`src/rtl/sar_result_reader.sv`:
```
// Periodic SAR conversion reader: cnvst/eoc handshake feeding a show-ahead FIFO with a valid/ready output.
// Optional WAIT-state timeout is compiled in when SAR_RD_TIMEOUT_EN is defined.
module sar_result_reader #(
  parameter int DATA_W     = 8,
  parameter int FIFO_DEPTH = 4,
  parameter int PERIOD     = 32,
  parameter int TIMEOUT    = 40
) (
  input  logic                        clk,
  input  logic                        rst,
  input  logic                        en,
  output logic                        cnvst,
  input  logic                        eoc,
  input  logic [DATA_W-1:0]           sar,
  output logic [DATA_W-1:0]           m_data,
  output logic                        m_valid,
  input  logic                        m_ready,
  output logic [$clog2(FIFO_DEPTH):0] fifo_count,
  output logic                        overflow,
  output logic                        timeout_err
);
  localparam int AW = $clog2(FIFO_DEPTH);
  localparam int CW = AW + 1;
  localparam int PW = $clog2(PERIOD);
  localparam logic [PW-1:0] PER_LOAD = PW'(PERIOD - 1);
  localparam logic [PW-1:0] PER_ONE  = PW'(1);
  localparam logic [CW-1:0] CNT_FULL = CW'(FIFO_DEPTH);
  localparam logic [CW-1:0] CNT_ONE  = CW'(1);
  localparam logic [AW-1:0] PTR_ONE  = AW'(1);

  typedef enum logic [1:0] {IDLE, START, WAIT} state_t;

  state_t            state_q, state_d;
  logic [PW-1:0]     per_q, per_d;
  logic [AW-1:0]     wr_ptr_q, rd_ptr_q;
  logic [CW-1:0]     cnt_q, cnt_d;
  logic              ovf_q, ovf_d;
  logic [DATA_W-1:0] mem_q [FIFO_DEPTH];
  logic              wr_req, rd, full, wr_ok;

`ifdef SAR_RD_TIMEOUT_EN
  localparam int TW = $clog2(TIMEOUT + 1);
  localparam logic [TW-1:0] WCNT_LAST = TW'(TIMEOUT - 1);
  logic [TW-1:0] wcnt_q;
  logic          tmo_q, tmo_hit;
`endif

  // Sequencer: the period counter reaches zero on the edge that enters START,
  // so an IDLE cycle with the counter at one or zero keeps pulses PERIOD apart.
  always_comb begin
    state_d = state_q;
    per_d   = (per_q != '0) ? per_q - PER_ONE : per_q;
    cnvst   = 1'b0;
    wr_req  = 1'b0;
`ifdef SAR_RD_TIMEOUT_EN
    tmo_hit = 1'b0;
`endif
    case (state_q)
      IDLE: if (en && per_q <= PER_ONE) state_d = START;
      START: begin
        cnvst   = 1'b1;
        per_d   = PER_LOAD;
        state_d = WAIT;
      end
      WAIT: begin
        if (eoc) begin
          wr_req  = 1'b1;
          state_d = IDLE;
        end
`ifdef SAR_RD_TIMEOUT_EN
        else if (wcnt_q == WCNT_LAST) begin
          tmo_hit = 1'b1;
          state_d = IDLE;
        end
`endif
      end
      default: state_d = IDLE;
    endcase
  end

  // FIFO: a write into a full FIFO is kept only when the head leaves the same cycle.
  always_comb begin
    m_valid = (cnt_q != '0);
    rd      = m_valid & m_ready;
    full    = (cnt_q == CNT_FULL);
    wr_ok   = wr_req & (~full | rd);
    ovf_d   = ovf_q | (wr_req & full & ~rd);
    case ({wr_ok, rd})
      2'b10:   cnt_d = cnt_q + CNT_ONE;
      2'b01:   cnt_d = cnt_q - CNT_ONE;
      default: cnt_d = cnt_q;
    endcase
  end

  always_ff @(posedge clk) begin
    if (rst) begin
      state_q  <= IDLE;
      per_q    <= '0;
      wr_ptr_q <= '0;
      rd_ptr_q <= '0;
      cnt_q    <= '0;
      ovf_q    <= 1'b0;
    end else begin
      state_q <= state_d;
      per_q   <= per_d;
      cnt_q   <= cnt_d;
      ovf_q   <= ovf_d;
      if (wr_ok) wr_ptr_q <= wr_ptr_q + PTR_ONE;
      if (rd)    rd_ptr_q <= rd_ptr_q + PTR_ONE;
    end
  end

  always_ff @(posedge clk) begin
    if (wr_ok) mem_q[wr_ptr_q] <= sar;
  end

`ifdef SAR_RD_TIMEOUT_EN
  always_ff @(posedge clk) begin
    if (rst) begin
      wcnt_q <= '0;
      tmo_q  <= 1'b0;
    end else begin
      wcnt_q <= (state_q == WAIT) ? wcnt_q + TW'(1) : '0;
      if (tmo_hit) tmo_q <= 1'b1;
    end
  end
  assign timeout_err = tmo_q;
`else
  assign timeout_err = 1'b0;
`endif

  assign m_data     = m_valid ? mem_q[rd_ptr_q] : '0;
  assign fifo_count = cnt_q;
  assign overflow   = ovf_q;
endmodule

```
`config.mk`:
```
export PLATFORM = asap7
export DESIGN_NAME = sar_result_reader
export DESIGN_NICKNAME = d
export VERILOG_FILES = /design/src/rtl/sar_result_reader.sv
export SDC_FILE = /design/constraint.sdc
export NUM_CORES = 1
export LEC_CHECK = 0
export ABC_AREA = 0
export BUFFER_PORTS_ARGS = -buffer_cell BUFx2_ASAP7_75t_R
export CORE_UTILIZATION = 35
export CORNER = BC
export CTS_BUF_LIST = BUFx16f_ASAP7_75t_R
export DETAILED_ROUTE_END_ITERATION = 7
export GPL_TIMING_DRIVEN = 0
export PLACE_DENSITY = 0.58
export RECOVER_POWER = 100
export SLEW_MARGIN = 20
export SYNTH_ARGS = -nofsm -noshare
export SYNTH_HDL_FRONTEND = slang
export SYNTH_SLANG_ARGS = --single-unit
export TNS_END_PERCENT = 1
```
`constraint.sdc`:
```
# times in ps, capacitances in fF
create_clock -name clk -period 370 [get_ports clk]
set_clock_uncertainty 10 [all_clocks]
set_input_delay 18.5 -clock clk [delete_from_list [all_inputs] [get_ports clk]]
set_output_delay 18.5 -clock clk [all_outputs]
set_load 1 [all_outputs]
```
==> results of run 1 <==
## cell usage after synthesis, types with 2 or more instances
| cell | instances | area (sq um) |
|---|---|---|
| INVx2 | 2 | 0.117 |
| BUFx4f | 2 | 0.233 |
| AO21x1 | 4 | 0.350 |
| OA211x2 | 17 | 1.98 |
| BUFx3 | 2 | 0.175 |
| OR3x1 | 5 | 0.437 |
| XNOR2x2 | 3 | 0.481 |
| NOR2x1 | 3 | 0.262 |
| BUFx2 | 15 | 1.09 |
| DFFHQNx1 | 49 | 14.3 |
| BUFx6f | 6 | 0.875 |
| AND4x1 | 5 | 0.510 |
| INVx1 | 44 | 1.92 |
| OR5x1 | 25 | 2.92 |
| NAND2x1 | 22 | 1.92 |
| AND2x2 | 6 | 0.525 |
| AND3x1 | 5 | 0.437 |
| AO21x2 | 8 | 0.816 |
| AND5x1 | 11 | 1.28 |
| OA21x2 | 40 | 4.08 |
## power breakdown
group	switching [mW]	total, mW	internal (mW)
clock network	0.0786	0.204	0.126
registers	0.0263	0.286	0.260
logic	0.0657	0.162	0.0958
total	0.171	0.652	0.482
## path summary, 6_finish.rpt
path | slack (ps) | startpoint | end | cells past startpoint
setup / recovery | 155 | register | m_data[2] | 5
hold / removal | 2 | en | state_q[0] | 3
setup reg to reg | 163 | state_q[1] | mem_q[0][7] | 5
hold reg to reg | 37 | mem_q[2][3] | mem_q[2][3] | 2
## registers in the layout (all words and copies together), names as in the netlist, named ones only
name,cells
fifo_count,3
mem_q,32
state_q,2
rd_ptr_q,2
per_q,5
wr_ptr_q,2
overflow,1
## repair_timing
item,4_1_cts,5_1_grt
hold buffers,3,0
endpoints found under the hold margin,3,0
setup endpoints to repair,0,0
## area by class of cell
cell class              instances  area [sq um]  share of cell area
flip-flops and latches         49          14.3               0.336
repair buffers                 28          2.04              0.0480
inverters                      48          2.19              0.0515
well taps                      74          2.16              0.0508
clock inverters                 3         0.175             0.00412
plain buffers                  25          1.94              0.0456
clock buffers                   5          1.60              0.0377
multi-input cells             168          18.1               0.425
tie cells                       1        0.0437             0.00103
## worst min-delay path, cell delays in order
cell	delay (ps)
BUFx2	10
BUFx2	12
AND5x1	15
## layer usage
metal / up-vias / routed length, um / global-route usage / share of wire
M1: 1101 / - / - / -
M2: 1423 / 317 / 0.143 / 0.41
M3: 133 / 379 / 0.129 / 0.49
M4: 19 / 59 / 0.0178 / 0.076
M5: 0 / 18 / 0.0176 / 0.023
M6: 0 / 0 / 0 / 0
M7: - / 0 / 0 / 0
## cell families after synthesis
kind of cell,count (synthesis)
flip-flops,49
AND/OR/NAND/NOR,89
buffers and inverters,73
XOR/XNOR,4
AO/OA/AOI/OAI,75
other,1
## metrics by stage
stage               instance area, sq um  std cells
floorplan                           37.1        291
global placement                    41.1        390
detailed placement                  41.1        390
CTS                                 43.1        401
global route                        42.5        401
finish                              42.5        401
==> metrics.cfg, run 1 <==
[status]
status=finished clean

[logic_synthesis]
synth_ff_type=DFFHQNx1
synth_xor_area_frac=0.0173
synth_seq_area_share=0.385
synth_comb_area_leader=simple AND/OR/NAND/NOR gates
netlist_instances=291
synth_fa_ha_area_frac=0
synthSimpleGateAreaFrac=0.249
postSynthAreaPerCell_sq_um=0.128
synth_cell_types=37
synth.cell_area_sq_um=37.1
syn-num-nets=304
synthArstFlopShare=0
ys_warn_count=1
ys_seq_elements=49
synth_compound_area_frac=0.224

[routing]
wl_per_cell_um=1.93
viasPerCell=6.67
initialDrtViolationCount=60
num_vias=2676
drcViolationCount=0
drt-pass1-iter-count=4
wirelength_um=774
ant_nets=0

[power]
total_power_mw=0.652
p_per_area_nw_per_um2=15400
vdd_ir_drop_max_mv=3.64
p_leak_nw=28.6

[cts]
cts_tree=done
clockBufferDepth=2
cts_num_sinks=49
cts_resized=0
cts_setup_buffers=0
clock_latency_ps=33
htreeDepth=2
clk_pin_slew_ps=10
cts_root_buf=BUFx16f
cts_buffers=5

[timing]
relSlewSlack=0.840
rsz0062_at_grt=no
fmax_mhz=4640
min_period_ps=215
tns_ps=0
hold_slack_ps=1.89
setup_violations=0
hold_violations=0
drv_slew=0
fin_ws_ps=155
period_share=0.582
tightest_slew_ps=51.1

[floorplan]
initial_core_util=0.362
core_sq_um=102
dieWidth_um=12.3
fp-row-count=37
dieArea_sq_um=151
ios=28
fp.dieH_um=12.3

[layout]
antenna_cells=0
fin_util=0.415
layout-drive-gt1-share=0.437
final_cell_mix=51 x BUFx2, 49 x DFFHQNx1, 46 x INVx1
fillers=536
nets=339
final_common_cell=BUFx2
area_delta_synth_final_pct=14.5

[setup_path]
crit_path_frequent_cell=BUFx2
crit_path_max_fanout=10
cpLargestDelayFamily=buffers and inverters
cp.arrival_ps=187
path_cells=BUFx2, NAND2x1, OA211x2, OA21x2, BUFx2
start_kind=register
endpoint_kind=output port
slowest_stage=DFFHQNx1
cpPeakStageDelay_ps=49
critPathRequiredTime_ps=342
criticalPathCategory=register to output port
crit_buf_inv=2

[min_path]
hold_class=primary input to register

[global_route]
grt_max_degree=15
grt_usage=0.0632
grt_pass1_vias=2518
overflow=0
grt_pass1_wl_um=1210

[place]
gp_congestion=0.540
portBuffers=25
hpwl_um=563
dp_slack_ps=176

[job]
max_cap_violations=0

Note: power is estimated with default switching activity, not from simulation.
==> inputs of run 2 (changes only) <==
Clock period 370 ps to 220 ps, I/O delays scaled along.
==> metrics.cfg, run 2 (synthesized netlist as in run 1, its figures left out) <==
[status]
status=finished clean

[layout]
final_common_cell=BUFx2
instances_no_fill=403  ; +0.50%
fin_util=0.416  ; +0.00142
largest_reg_flops=32  ; unchanged
multiInputGateArea_sq_um=18.1  ; unchanged
antenna_cells=0  ; unchanged
ff_latch_area_sq_um=14.3  ; unchanged
area_delta_synth_final_pct=14.9
layout-drive-gt1-share=0.441  ; +0.00342
fillers=539  ; +0.56%
top_register=mem_q
nets=341  ; +0.59%
final_cell_mix=53 x BUFx2, 49 x DFFHQNx1, 46 x INVx1

[global_route]
overflow=0  ; unchanged
grt_pass1_vias=2542  ; +0.95%
grt_usage=0.0634  ; +0.000233
grt_max_degree=15  ; unchanged
grt_pass1_wl_um=1220  ; +0.50%

[place]
dp_slack_ps=26.2  ; -150 ps
gp_congestion=0.540  ; unchanged
placed_cells=390  ; unchanged
hpwl_um=563  ; unchanged
portBuffers=25  ; unchanged

[cts]
cts_setup_buffers=0  ; unchanged
clockBufferDepth=2  ; unchanged
clock_latency_ps=33  ; about the same
cts_tree=done
cts_num_sinks=49  ; unchanged
htreeDepth=2  ; unchanged
cts_root_buf=BUFx16f
cts_buffers=5  ; unchanged
cts_resized=0  ; unchanged
hold_buffers=5  ; +2
clk_pin_slew_ps=9  ; about the same

[timing]
rsz0062_at_grt=no
period_share=0.948
min_period_ps=209
fin_ws_ps=11.4  ; -143 ps
fmax_mhz=4790
relSlewSlack=0.845  ; +0.00469
tns_ps=0  ; unchanged
drv_slew=0  ; unchanged
setup_violations=0  ; unchanged
hold_violations=0  ; unchanged
tightest_slew_ps=49.6  ; -1.50 ps
hold_slack_ps=0.639  ; -1.25 ps

[routing]
num_vias=2750  ; +2.8%
ant_nets=0  ; unchanged
wirelength_um=781  ; +0.90%
initialDrtViolationCount=60  ; unchanged
drcViolationCount=0  ; unchanged
wl_per_cell_um=1.94  ; +0.40%
drt-pass1-iter-count=4  ; unchanged
viasPerCell=6.82  ; +2.3%

[setup_path]
start_kind=register
path_cells=BUFx2, NAND2x1, OA211x2, OA21x2, BUFx2
r2r-end=mem_q[0][7]
criticalPathCategory=register to output port
reg2reg_slack_ps=13  ; -149 ps
crit_path_frequent_cell=BUFx2
slowest_stage=DFFHQNx1
endpoint_kind=output port
r2r_start=state_q[1]
critPathRequiredTime_ps=199  ; -143 ps
cpPeakStageDelay_ps=49  ; about the same
r2r_cells=5  ; unchanged
cp.arrival_ps=188  ; about the same
crit_path_max_fanout=10  ; unchanged

[floorplan]
dieWidth_um=12.3  ; unchanged
fp-row-count=37  ; unchanged
core_sq_um=102  ; unchanged
ios=28  ; unchanged
initial_core_util=0.362  ; unchanged
fp.dieH_um=12.3  ; unchanged
dieArea_sq_um=151  ; unchanged

[min_path]
worstHoldStart=rst
hold_path_depth=4  ; +1
hold_class=primary input to register
whs_endpoint=fifo_count[1]

[power]
p_sw_mw=0.288  ; +69%
vdd_ir_drop_max_mv=6.12  ; +68%
combPwrFrac=0.249  ; about the same
seqPwrFrac=0.438  ; about the same
p_clk_frac=0.313  ; about the same
p_per_area_nw_per_um2=25800  ; +68%
internal_power_mw=0.812  ; +68%
p_sw_frac=0.262  ; +0.000287
p_leak_nw=28.7  ; +0.36%

[job]
max_cap_violations=0  ; unchanged

-- run 2: final cells by class --
class | instances | area share
buffer | 25 | 0.0455
sequential | 49 | 0.335
tap | 74 | 0.0506
timing repair buffer | 30 | 0.0513
multi-input combinational | 168 | 0.423
clock buffer | 5 | 0.0376
inverter | 48 | 0.0513
tie | 1 | 0.00103
clock inverter | 3 | 0.00410
-- run 2: power by group through the flow --
stage / Sequential, mW / Clock (mW) / Combinational, mW
finish: 0.481 / 0.344 / 0.274
global route: 0.484 / 0.357 / 0.287
CTS: 0.482 / 0.346 / 0.277
detailed placement: 0.491 / 0 / 0.272
global placement: 0.491 / 0 / 0.272
floorplan: 0.487 / 0 / 0.244
-- run 2: critical path, delay by kind of cell (launching register included) --
family          cells  cell delay, ps
buf+inv             2              49
flops               1              49
compound gates      2              45
simple gates        1               9
-- run 2: worst max path at each step --
stage / start / endpoint / slack, ps / cells past startpoint
floorplan: state_q[1] / mem_q[0][1] / 39 / 5
global placement: state_q[1] / mem_q[0][2] / 27 / 5
detailed placement: state_q[1] / mem_q[0][2] / 26 / 5
CTS: register / m_data[2] / 12 / 5
global route: register / m_data[2] / 8 / 5
finish: register / m_data[2] / 11 / 5
-- run 2: per-layer routing --
layer,wire length (um),up-vias,GRT usage
M1,-,1105,-
M2,315,1469,0.143
M3,381,156,0.130
M4,66,20,0.0178
M5,18,0,0.0176
M6,0,0,0
M7,0,-,0
-- run 2: stage by stage --
step                      power (mW)  cell area, sq um
after floorplan                0.731              37.1
after global routing            1.13              42.6
final                           1.10              42.6
after CTS                       1.11              43.2
after detailed placement       0.764              41.1
after global placement         0.763              41.1
==> inputs of run 3 (changes only) <==
Settings changed: SETUP_SLACK_MARGIN set to 15.0.
==> metrics.cfg, run 3 (synthesized netlist as in run 1, its figures left out) <==
[global_route]
grt_max_degree=15  ; unchanged
overflow=0  ; unchanged
grt_usage=0.0634  ; unchanged
grt_pass1_vias=2542  ; unchanged
grt_pass1_wl_um=1220  ; unchanged

[timing]
min_period_ps=207  ; -2.05 ps
hold_violations=0  ; unchanged
fmax_mhz=4840  ; +0.99%
hold_slack_ps=0.639  ; +0.000149 ps
fin_ws_ps=13.5  ; +2.05 ps
setup_violations=0  ; unchanged
relSlewSlack=0.841  ; -0.00455
tns_ps=0  ; unchanged
drv_slew=0  ; unchanged
period_share=0.939  ; -0.00933
tightest_slew_ps=51.0  ; +1.46 ps
rsz0062_at_grt=yes

[routing]
drcViolationCount=0  ; unchanged
ant_nets=0  ; unchanged
wl_per_cell_um=1.94  ; unchanged
wl_m2_um=313  ; -0.63%
num_vias=2743  ; -0.25%
drt-pass1-iter-count=4  ; unchanged
m3WireLength_um=382  ; +0.26%
wirelength_um=781  ; unchanged
viasPerCell=6.81  ; -0.25%
initialDrtViolationCount=60  ; unchanged
wl_m4_um=65  ; -1.5%

[floorplan]
core_sq_um=102  ; unchanged
dieArea_sq_um=151  ; unchanged
dieWidth_um=12.3  ; unchanged
fp.dieH_um=12.3  ; unchanged
ios=28  ; unchanged
initial_core_util=0.362  ; unchanged
fp-row-count=37  ; unchanged

[power]
total_power_mw=1.10  ; about the same
p_leak_nw=28.8  ; +0.43%
vdd_ir_drop_max_mv=6.13  ; about the same
p_per_area_nw_per_um2=25800  ; about the same

[layout]
area_delta_synth_final_pct=15.0
instances_no_fill=403  ; unchanged
fin_util=0.416  ; +0.000426
antenna_cells=0  ; unchanged
postLayoutCellArea_sq_um=42.7  ; +0.10%
final_cell_mix=51 x BUFx2, 49 x DFFHQNx1, 45 x INVx1
largest_reg_flops=32  ; unchanged
final_common_cell=BUFx2
layout-drive-gt1-share=0.444  ; +0.00304
fillers=540  ; +0.19%
top_register=mem_q
nets=341  ; unchanged

[place]
gp_congestion=0.540  ; unchanged
hpwl_um=563  ; unchanged
portBuffers=25  ; unchanged
placed_cells=390  ; unchanged
postPlaceCellArea_sq_um=41.1  ; unchanged
dp_slack_ps=26.2  ; unchanged

[cts]
cts_num_sinks=49  ; unchanged
cts_buffers=5  ; unchanged
clk_pin_slew_ps=10  ; about the same
clockBufferDepth=2  ; unchanged
cts_root_buf=BUFx16f
cts_tree=done
clock_latency_ps=33  ; about the same
htreeDepth=2  ; unchanged

[status]
status=finished clean

[min_path]
hold_class=primary input to register

[job]
max_cap_violations=0  ; unchanged

[setup_path]
crit_path_max_fanout=10  ; unchanged
critPathRequiredTime_ps=233  ; +34 ps
endpoint_kind=register
criticalPathCategory=register to register
cp.arrival_ps=219  ; +31 ps
start_kind=register

## run 3: final cells by class
| cell class | instances | area [sq um] | area share |
|---|---|---|---|
| Buffer | 25 | 1.97 | 0.0461 |
| Clock buffer | 5 | 1.60 | 0.0376 |
| Clock inverter | 3 | 0.175 | 0.00410 |
| Inverter | 48 | 2.20 | 0.0516 |
| Multi-Input combinational cell | 168 | 18.1 | 0.423 |
| Sequential cell | 49 | 14.3 | 0.335 |
| Tap cell | 74 | 2.16 | 0.0506 |
| Tie cell | 1 | 0.0437 | 0.00102 |
| Timing Repair Buffer | 30 | 2.19 | 0.0512 |
## run 3: worst max-delay path: stages (launching register included)
cell and delay (ps):
DFFHQNx1 48, INVx1 21, AND3x1 37, BUFx2 30, AND5x1 33, AO21x2 13
## run 3: worst paths after layout
check | start | endpoint | slack, ps | cells past startpoint
worst min register to register | mem_q[2][3] | mem_q[2][3] | 37 | 2
worst max register to register | state_q[1] | mem_q[0][7] | 13 | 5
worst max-delay path | state_q[1] | mem_q[0][7] | 13 | 5
worst min-delay path | rst | fifo_count[1] | 0.6 | 4
## run 3: timing repair
action / in CTS / in global routing
setup buffers: 0 / 0
endpoints found under the hold margin: 4 / 0
endpoints found under the setup margin: 8 / 8
resized for setup: 1 / 2
hold buffers: 5 / 0
## run 3: per-layer routing
layer	global-route usage	vias to the layer above	share of wire
M1	-	1105	-
M2	0.143	1464	0.40
M3	0.130	154	0.49
M4	0.0178	20	0.083
M5	0.0176	0	0.024
M6	0	0	0
M7	0	-	0
## run 3: power breakdown
part	total, mW	switching, mW	internal [mW]
registers	0.482	0.0444	0.437
logic	0.274	0.111	0.163
clock network	0.344	0.132	0.212
total	1.10	0.288	0.812
